--- src/rtl/gray_rr_sched.sv ---
// rtl/gray_rr_sched.sv - round-robin requester scheduler capturing a binary operand and its Gray code
// Optional transaction counter enabled by macro GRAY_RR_SCHED_CNT_EN.
module gray_rr_sched #(
    parameter int WIDTH = 4
) (
    input  logic               clk,
    input  logic               rst_n,
    input  logic [3:0]         req_valid,
    input  logic [4*WIDTH-1:0] req_data,
    output logic [3:0]         req_ready,
    output logic               out_valid,
    input  logic               out_ready,
    output logic [WIDTH-1:0]   out_bin,
    output logic [WIDTH-1:0]   out_gray,
    output logic [1:0]         out_src,
`ifdef GRAY_RR_SCHED_CNT_EN
    output logic [7:0]         txn_count,
`endif
    output logic               busy
);

    typedef enum logic {
        IDLE = 1'b0,
        HOLD = 1'b1
    } state_t;

    state_t     state;
    logic [1:0] ptr;
    logic [3:0] grant;
    logic [1:0] grant_idx;
    logic       grant_found;
    logic [1:0] scan_idx;
    logic [WIDTH-1:0] sel_bin;

    // Scan upward from ptr with wrap; first asserted request wins.
    always_comb begin
        grant       = 4'b0000;
        grant_idx   = 2'd0;
        grant_found = 1'b0;
        scan_idx    = 2'd0;
        for (int k = 0; k < 4; k++) begin
            scan_idx = ptr + 2'(k);
            if (!grant_found && req_valid[scan_idx]) begin
                grant[scan_idx] = 1'b1;
                grant_idx       = scan_idx;
                grant_found     = 1'b1;
            end
        end
    end

    assign sel_bin   = req_data[grant_idx*WIDTH +: WIDTH];
    assign req_ready = (state == IDLE) ? grant : 4'b0000;

    always_ff @(posedge clk or negedge rst_n) begin
        if (!rst_n) begin
            state     <= IDLE;
            ptr       <= 2'd0;
            out_valid <= 1'b0;
            busy      <= 1'b0;
            out_bin   <= '0;
            out_gray  <= '0;
            out_src   <= 2'd0;
        end else begin
            case (state)
                IDLE: begin
                    if (grant_found) begin
                        state     <= HOLD;
                        out_valid <= 1'b1;
                        busy      <= 1'b1;
                        out_bin   <= sel_bin;
                        out_gray  <= sel_bin ^ (sel_bin >> 1);
                        out_src   <= grant_idx;
                    end
                end
                HOLD: begin
                    // No new grant on the handshake edge; the next pick starts after the owner.
                    if (out_ready) begin
                        state     <= IDLE;
                        out_valid <= 1'b0;
                        busy      <= 1'b0;
                        ptr       <= out_src + 2'd1;
                    end
                end
                default: begin
                    state     <= IDLE;
                    out_valid <= 1'b0;
                    busy      <= 1'b0;
                end
            endcase
        end
    end

`ifdef GRAY_RR_SCHED_CNT_EN
    always_ff @(posedge clk or negedge rst_n) begin
        if (!rst_n) begin
            txn_count <= 8'd0;
        end else if (state == HOLD && out_ready) begin
            txn_count <= txn_count + 8'd1;
        end
    end
`endif

endmodule

--- config.mk ---
export PLATFORM = ihp-sg13g2
export DESIGN_NAME = gray_rr_sched
export DESIGN_NICKNAME = d
export VERILOG_FILES = /design/src/rtl/gray_rr_sched.sv
export SDC_FILE = /design/constraint.sdc
export NUM_CORES = 1
export LEC_CHECK = 0
export ABC_AREA = 1
export ABC_CLOCK_PERIOD_IN_PS = 3100
export BUFFER_PORTS_ARGS = -buffer_cell sg13g2_buf_2
export CAP_MARGIN = 40
export CORE_UTILIZATION = 40
export CTS_CLUSTER_SIZE = 5
export DETAILED_ROUTE_END_ITERATION = 10
export REMOVE_ABC_BUFFERS = 1
export SLEW_MARGIN = 20
export SYNTH_ARGS = -nofsm -noshare
export SYNTH_HDL_FRONTEND = slang
export SYNTH_SLANG_ARGS = --single-unit
export TNS_END_PERCENT = 50
--- constraint.sdc ---
create_clock -name clk -period 3.1 [get_ports clk]
set_clock_uncertainty 0.1 [all_clocks]
set_input_delay 0.465 -clock clk [delete_from_list [all_inputs] [get_ports clk]]
set_output_delay 0.465 -clock clk [all_outputs]
set_load 0.05 [all_outputs]
## Word-level counts from Yosys, hierarchy flattened

Index checks and enable logic that the tools add are counted.

| word-level totals | value |
|---|---|
| register bits | 14 |
| word-level logic and storage cells | 74 |
| output and inout bits | 16 |
| input bits | 23 |

| cells by class | value |
|---|---|
| magnitude comparators | 8 |
| shifts and indexed selects | 1 |
| equal/unequal tests | 2 |
| bitwise gates (word level) | 5 |
| $add $sub $neg | 4 |
| mux-type cells | 35 |
| reductions and logical operators | 13 |

Operators with widths:

| kind | number |
|---|---|
| 2-to-1 mux 4 bit | 5 |
| 2-to-1 mux 1 bit | 16 |
| indexed part select 16 x 5 -> 4 bit | 1 |
| < comparator 2 x 3 -> 1 bit, second input constant | 4 |
| OR 4 bit | 3 |
| binary-select mux 1 bit (select 2 bit) | 4 |
| demux 1 bit (select 2 bit) | 4 |
| greater-or-equal comparator 2 x 1 -> 1 bit, second input constant | 4 |
| 2-to-1 mux 2 bit | 4 |
| logical AND 1 bit | 7 |
| AND reduction 2 bit | 3 |
| adder 2 x 1 -> 2 bit, second input constant | 2 |
| adder 2 bit, second input constant | 2 |
| inequality test 2 bit, second input constant | 2 |
| one-hot mux 1 bit (2 select lines) | 2 |
| XOR 4 x 3 -> 4 bit | 1 |
| zero test 1 bit | 3 |
| NOT 1 bit | 1 |

## Logic depth before layout (Yosys ltp)

Gate-level depths: netlist of the first run.

| logic depth | value |
|---|---|
| depth in word-level cells | 14 |
| mapped depth | 18 |
| depth with buffers taken out | 16 |

## Worst setup path after synthesis of the first run

No wires, ideal clock.

| timing | value |
|---|---|
| kind | input port to output port |
| start | input port req_valid[0] |
| end | output port req_ready[0] |
| setup slack | 1.146 ns |
| stages | 11 |
| arrival | 1.389 ns |
| required time | 2.535 ns |
| path buffers | 0 |
| cells stage by stage | nor2_1 > inv_1 > nand2_1 > nand2_1 > nor2_1 > nand2_2 > inv_1 > nor2_1 > nor2_1 > a221oi_1 > nor2_1 |

| between the ends | value |
|---|---|
| word-level cells in the longest chain between the ends | 13 |
| elaborated cells on any way between the ends | 25 |
| those cells by class | 16 x mux; 3 x bitwise; 6 x reduce/logical |

Ends and longest elaborated chain:

| what | RTL line | source |
|---|---|---|
| from (decl) | 8 | `input logic [3:0] req_valid,` |
| binary-select mux 1 bit (select 2 bit) | 43 | `if (!grant_found && req_valid[scan_idx]) begin` |
| 2-to-1 mux 1 bit (not written as such) | 43 |  |
| 2-to-1 mux 1 bit | 43 |  |
| zero test 1 bit | 43 |  |
| logical AND 1 bit | 43 |  |
| 2-to-1 mux 1 bit | 43 |  |
| zero test 1 bit | 43 |  |
| logical AND 1 bit | 43 |  |
| 2-to-1 mux 1 bit | 43 |  |
| zero test 1 bit | 43 |  |
| logical AND 1 bit | 43 |  |
| 2-to-1 mux 4 bit (*) | 43 |  |
| 2-to-1 mux 4 bit (*) | 52 | `assign req_ready = (state == IDLE) ? grant : 4'b0000;` |
| to (decl) | 10 | `output logic [3:0] req_ready,` |

Mark *: on every way between the ends. The rest lies on a longest branch, timed or not. The select of a mux whose other input is x is not followed.

## Final worst setup path of the first run

| timing | value |
|---|---|
| start | register ptr[0] |
| end | output port req_ready[2] |

| between the ends | value |
|---|---|
| word-level cells in the longest chain between the ends | 13 |
| elaborated cells on any way between the ends | 48 |
| those cells by class | 3 x add/sub; 8 x order compare; 24 x mux; 3 x bitwise; 10 x reduce/logical |

Ends and longest elaborated chain:

| what | RTL line | source |
|---|---|---|
| from (decl) | 28 | `logic [1:0] ptr;` |
| from (signal assigned) | 81 | `ptr <= out_src + 2'd1;` |
| branches (longest 11 deep; another with < comparator 2 x 3 -> 1 bit) | -- |  |
| 2-to-1 mux 4 bit (*) | 43 |  |
| 2-to-1 mux 4 bit (*) | 52 |  |

Every way passes the cells marked *. The select of a mux whose other input is x is not followed.

==> results.py, run 1 <==
metrics = {
    "clocking": {
        "root_buffer": "buf_4",
        "clkSinkCount": 13,
        "clockBufferDepth": 2,
        "cts_tree": "done",
        "cts_made_buffers": 3,
        "hold_buffers": 0,
        "cts_max_level": 1,
        "path_clk_slew_ns": 0.05,
        "clock_latency_ns": 0.17,
        "ctsResizeCount": 0,
        "cts_setup_buffers": 0,
    },
    "grt": {
        "grt_overflow": 0,
        "grt_pass1_vias": 1178,
        "antenna_found_initial": 0,
        "grt_pass1_wl_um": 6720,
        "grt_usage_pct": 5.23,
        "grt_max_degree": 9,
    },
    "die": {
        "dieArea_mm2": 0.0111,
        "die_w_um": 106,
        "taps": 0,
        "rows": 18,
        "start_util_pct": 41.7,
        "io_pins": 39,
        "die_h_um": 106,
        "core-area_mm2": 0.00477,
    },
    "sta": {
        "rsz0062_at_grt": "no",
        "hold_viol": 0,
        "setup_viol": 0,
        "slew_headroom_pct": 90.0,
        "max_freq_mhz": 449,
        "fin_crit_sh_pct": 71.8,
        "final.setup.tns_ns": 0,
        "min_period_ns": 2.23,
        "worst_pin_slew_ns": 0.250,
        "slew_viol_final": 0,
        "setup_slack_ns": 0.874,
        "drv_fanout": 0,
    },
    "critical_path": {
        "worst-setup-path-type": "reg2out",
        "path_max_fanout": 7,
        "r2r_cells": 16,
        "reg2reg_slack_ns": 1.11,
        "cp-end-kind": "primary output",
        "critPathRequiredTime_ns": 2.53,
        "rr_startpoint": "ptr[0]$_DFFE_PN0P_",
        "start_kind": "flip-flop",
        "cp.arrival_ns": 1.66,
        "reg2reg_to": "out_gray[1]$_DFFE_PN0P_",
    },
    "hold_path": {
        "worstHoldPathCells": 2,
        "min_path_type": "reg2reg",
        "hp-start": "busy$_DFFE_PN0P_",
        "hold_end": "busy$_DFFE_PN0P_",
    },
    "route": {
        "drt-vias-per-instance": 5.40,
        "postRouteAntennaNets": 0,
        "wirelength_um": 4020,
        "drtPass1Iterations": 4,
        "wl_per_cell_um": 18.7,
        "drc": 0,
        "routed-via-count": 1161,
        "drt_iter0_markers": 53,
    },
    "status": {
        "outcome": "complete, no violations",
    },
    "cells_and_area": {
        "diodes": 0,
        "area.sequential_um2": 637,
        "final_common_cell": "nand2_1",
        "most-common-layout-cells": "42 x nand2_1, 38 x buf_2, 26 x nor2_1",
        "area_growth_pct": 17.2,
        "drive_gt1_share_pct": 24.7,
        "fin_util_pct": 48.9,
        "fin_nets": 239,
        "multi_input_area_mm2": 0.00111,
        "fillers": 312,
    },
    "placement": {
        "dp_hpwl_um": 3370,
        "io_buffer_count": 38,
        "preCtsSetupSlack_ns": 1.06,
        "place.gp.congestion": 0.586,
    },
    "synthesis": {
        "syn-instance-count": 172,
        "syn_area_mm2": 0.00199,
        "synth_cell_types": 26,
        "yosysWarnings": 1,
        "syn_avg_cell_area_um2": 11.6,
        "ys_seq_area_share_pct": 32.0,
        "yosys_register_bits": 13,
    },
    "job": {
        "drv_cap": 0,
    },
}
## metrics by stage
step	hold WS, ns	instances	cell area, um^2
final	0.206	215	2330
after global routing	0.227	215	2330
after CTS	0.207	215	2330
after detailed placement	0.192	211	2280
after global placement	0.189	211	2280
after floorplan	0.227	164	1870
## registers in the layout (all words and copies together) (netlist names)
signal / flops
out_bin: 4
out_gray: 3
out_src: 2
ptr: 2
busy: 1
state: 1
## per-layer routing
metal | wire, um | GRT usage, % | share of wire, % | up-vias
Metal1 | - | - | - | 638
Metal2 | 2200 | 13.2 | 55 | 508
Metal3 | 1780 | 8.31 | 44 | 15
Metal4 | 47 | 0 | 1.2 | 0
Metal5 | 0 | 0 | 0 | -
## worst max path at each step
stage	startpoint	to	depth (start not counted)
6_report	ptr[0]$_DFFE_PN0P_	req_ready[2]	13
2_1_floorplan	req_valid[0]	req_ready[2]	11
3_3_place_gp	req_valid[0]	req_ready[2]	13
4_1_cts	ptr[0]$_DFFE_PN0P_	req_ready[2]	13
3_5_place_dp	req_valid[0]	req_ready[0]	13
5_1_grt	ptr[0]$_DFFE_PN0P_	req_ready[2]	13
## worst max-delay path: stages (launching register included)
cell	delay (ns)
dfrbpq_1	0.21
buf_1	0.15
buf_1	0.17
inv_2	0.06
nand2_1	0.04
nand2_1	0.08
nand2_2	0.06
nand2_2	0.07
nor2_1	0.07
nand2_1	0.10
nor2_1	0.13
a221oi_1	0.11
nor2_1	0.08
buf_2	0.16
## final cells by class
| class | count | share of cell area (%) |
|---|---|---|
| multi-input cells | 129 | 47.5 |
| flip-flops and latches | 13 | 27.3 |
| repair buffers | 47 | 17.6 |
| inverters | 22 | 5.53 |
| clock buffers | 3 | 1.87 |
| clock inverters | 1 | 0.233 |
## synth_stat cells, drive strengths merged
cell type  number  share of area [%]
buf             8                5.8
xor2            1               0.73
nor2b           4                2.0
a22oi           1               0.55
o21ai           4                1.8
nand2b          3                1.4
nand3          20                9.1
dfrbpq         13                 32
nor2           28                 11
nor3            4                1.8
xnor2           2                1.5
and2            1               0.46
a21oi          10                4.8
a221oi          3                2.2
nand3b          1               0.64
nand2          47                 18
inv            22                6.5
## logic make-up (layout without fill, tap and decap cells)
| group | count (synthesis) | after routing | share of synthesized area [%] |
|---|---|---|---|
| compound gates | 18 | 18 | 9.40 |
| xor+xnor | 3 | 3 | 2.19 |
| buf+inv | 30 | 73 | 12.3 |
| flops | 13 | 13 | 32.0 |
| simple gates | 108 | 108 | 44.1 |
Power of run 1 is left out: the tool's default activity adds up to more than one toggle a clock period on the data nets, which glitch-free logic cannot reach.
==> run 2, diff against run 1 <==
--- a/config.mk
+++ b/config.mk
@@ -5,13 +5,14 @@
 export SDC_FILE = /design/constraint.sdc
 export NUM_CORES = 1
 export LEC_CHECK = 0
-export ABC_AREA = 1
-export ABC_CLOCK_PERIOD_IN_PS = 3100
+export ABC_AREA = 0
+export ABC_CLOCK_PERIOD_IN_PS = 1900
 export BUFFER_PORTS_ARGS = -buffer_cell sg13g2_buf_2
 export CAP_MARGIN = 40
 export CORE_UTILIZATION = 40
 export CTS_CLUSTER_SIZE = 5
 export DETAILED_ROUTE_END_ITERATION = 10
+export PLACE_DENSITY = 0.67
 export REMOVE_ABC_BUFFERS = 1
 export SLEW_MARGIN = 20
 export SYNTH_ARGS = -nofsm -noshare
==> constraint.sdc (replaced) <==
create_clock -name clk -period 1.9 [get_ports clk]
set_clock_uncertainty 0.1 [all_clocks]
set_input_delay 0.285 -clock clk [delete_from_list [all_inputs] [get_ports clk]]
set_output_delay 0.285 -clock clk [all_outputs]
set_load 0.05 [all_outputs]
==> run 2 against run 1 <==
Utilization is 0.32 points lower. Via count fell by 11%. Critical path type is now reg2reg. Sequential share of layout area grew 0.56 points. First-iteration DRC count increased by 49%. Synthesized area fell by 1.9%. Synthesized cell count shrank 22%. Die area decreased by 1.3%. Non-clock buffer count rose by 1. Worst hold slack worse by 0.012 ns. Worst setup slack got worse by 0.42 ns. Clock-buffer cell count did not move.
==> results.py, run 2 <==
metrics = {
    "placement": {
        "io_buffer_count": 38,
        "dp_hpwl_um": 3530,
        "preCtsSetupSlack_ns": 0.346,
        "place.gp.congestion": 0.547,
    },
    "sta": {
        "min_period_ns": 1.45,
        "setup_slack_ns": 0.454,
        "slew_headroom_pct": 85.1,
        "fin_crit_sh_pct": 76.1,
        "worst_pin_slew_ns": 0.373,
        "rsz0062_at_grt": "no",
        "setup_viol": 0,
        "slew_viol_final": 0,
        "max_freq_mhz": 692,
        "hold_viol": 0,
        "drv_fanout": 0,
    },
    "critical_path": {
        "start_kind": "flip-flop",
        "path_max_fanout": 7,
        "cp_cell_sequence": "nand2b_1 > a21oi_1 > a221oi_1 > buf_1 > buf_2 > mux2_2 > a22oi_1 > nand2_1",
        "slowest_delay_ns": 0.26,
        "critPathRequiredTime_ns": 1.86,
        "cp-end-kind": "flip-flop",
        "cp_top_family": "buffers and inverters",
        "cp_slowest_cell": "dfrbpq_1",
        "worst-path-buf-inv": 2,
        "worst-setup-path-type": "reg2reg",
        "cp.arrival_ns": 1.41,
    },
    "synthesis": {
        "synth_most_common_cell": "nand2_1",
        "synthFlopType": "dfrbpq_1",
        "synth_top_area_share_pct": 32.7,
        "synth_area_leader_cell": "dfrbpq_1",
        "yosysWarnings": 1,
        "synthTopCellsByCount": "19 x nand2_1, 13 x dfrbpq_1, 12 x nand2b_1",
        "syn-instance-count": 135,
        "syn_area_mm2": 0.00195,
        "synth_cell_types": 22,
        "synth_area_leaders": "dfrbpq_1 33%, mux2_1 7.4%, mux2_2 7.2%, nand2_1 7.1%, nand2b_1 5.6%",
        "syn_avg_cell_area_um2": 14.4,
        "yosys_register_bits": 13,
        "ys_seq_area_share_pct": 32.7,
    },
    "route": {
        "wirelength_um": 4170,
        "highest_layer": "Metal4",
        "metal3_wirelength_um": 1610,
        "drt-vias-per-instance": 5.80,
        "drtPass1Iterations": 4,
        "wl_metal2_um": 2490,
        "wl_per_cell_um": 23.3,
        "routed-via-count": 1039,
        "postRouteAntennaNets": 0,
        "drc": 0,
        "wl_metal4_um": 67,
        "drt_iter0_markers": 79,
    },
    "power_and_ir_drop": {
        "vdd_drop_max_mv": 4.35,
        "power.density_mw_per_mm2": 555,
        "fin_total_pwr_w": 0.00127,
        "p_leak_nw": 159,
    },
    "clocking": {
        "clock_latency_ns": 0.17,
        "hold_buffers": 0,
        "root_buffer": "buf_2",
        "clkSinkCount": 13,
        "cts_max_level": 1,
        "cts_tree": "done",
        "ctsResizeCount": 0,
        "cts_setup_buffers": 0,
        "cts_made_buffers": 3,
        "path_clk_slew_ns": 0.07,
        "clockBufferDepth": 2,
    },
    "grt": {
        "grt_pass1_wl_um": 6600,
        "grt_overflow": 0,
        "grt_pass1_vias": 1078,
        "grt_usage_pct": 5.30,
        "grt_max_degree": 9,
        "antenna_found_initial": 0,
    },
    "cells_and_area": {
        "diodes": 0,
        "fin_util_pct": 48.6,
        "top_regs": "out_bin x4, out_gray x3",
        "fillers": 306,
        "top_register": "out_bin",
        "most-common-layout-cells": "42 x buf_2, 19 x nand2_1, 13 x dfrbpq_1",
        "fin_nets": 203,
        "final_common_cell": "buf_2",
        "drive_gt1_share_pct": 27.4,
        "area_growth_pct": 17.1,
        "largest_reg_flops": 4,
    },
    "die": {
        "rows": 18,
        "die_w_um": 105,
        "die_h_um": 105,
        "start_util_pct": 41.5,
        "core-area_mm2": 0.00470,
        "dieArea_mm2": 0.0110,
        "taps": 0,
        "io_pins": 39,
    },
    "job": {
        "drv_cap": 0,
    },
    "status": {
        "outcome": "complete, no violations",
    },
    "hold_path": {
        "min_path_type": "reg2reg",
    },
}
[run 2: layer usage]
metal	vias up	track usage, %
Metal1	560	-
Metal2	461	15.8
Metal3	18	6.61
Metal4	0	0
Metal5	-	0
[run 2: kinds of logic after synthesis]
group,Yosys count,synth area share (%)
AND/OR/NAND/NOR,52,21.6
AO/OA/AOI/OAI,35,18.5
multiplexers,15,14.6
flip-flops,13,32.7
buffers and inverters,13,7.44
XOR/XNOR,7,5.21
[run 2: power breakdown]
part	switching (W)	internal [W]
Clock	0.0000524	0.0000333
Sequential	0.0000546	0.000503
Combinational	0.000373	0.000252
[run 2: worst paths after layout]
check | from | end | cells after the start | slack, ns
min | out_bin[2]$_DFFE_PN0P_ | out_bin[2]$_DFFE_PN0P_ | 2 | 0.19
max in group asynchronous | rst_n | out_bin[2]$_DFFE_PN0P_ | 2 | 1.19
min in group asynchronous | rst_n | out_bin[0]$_DFFE_PN0P_ | 1 | 0.25
min reg2reg | out_bin[2]$_DFFE_PN0P_ | out_bin[2]$_DFFE_PN0P_ | 2 | 0.19
max reg2reg | ptr[1]$_DFFE_PN0P_ | out_bin[3]$_DFFE_PN0P_ | 8 | 0.45
max | ptr[1]$_DFFE_PN0P_ | out_bin[3]$_DFFE_PN0P_ | 8 | 0.45
[run 2: stage by stage]
stage / area (um^2) / TNS (ns) / hold WS [ns] / std cells
floorplan: 1830 / -0.0287 / 0.204 / 127
global placement: 2250 / 0 / 0.176 / 175
detailed placement: 2250 / 0 / 0.177 / 175
CTS: 2280 / 0 / 0.198 / 179
global route: 2280 / 0 / 0.213 / 179
finish: 2280 / 0 / 0.194 / 179
[run 2: tightest hold or removal path, cell delays in order, from the launching register on]
cell      delay (ns)
dfrbpq_1        0.20
nand2_1         0.03
nand2_1         0.04
[run 2: cell type report]
class	count	area (um^2)	share of cell area (%)
Inverter	5	27.2	1.19
Multi-Input combinational cell	109	1170	51.2
Clock inverter	1	5.44	0.238
Sequential cell	13	637	27.9
Timing Repair Buffer	48	419	18.3
Clock buffer	3	27.2	1.19
Note: power is estimated with default switching activity, not from simulation.
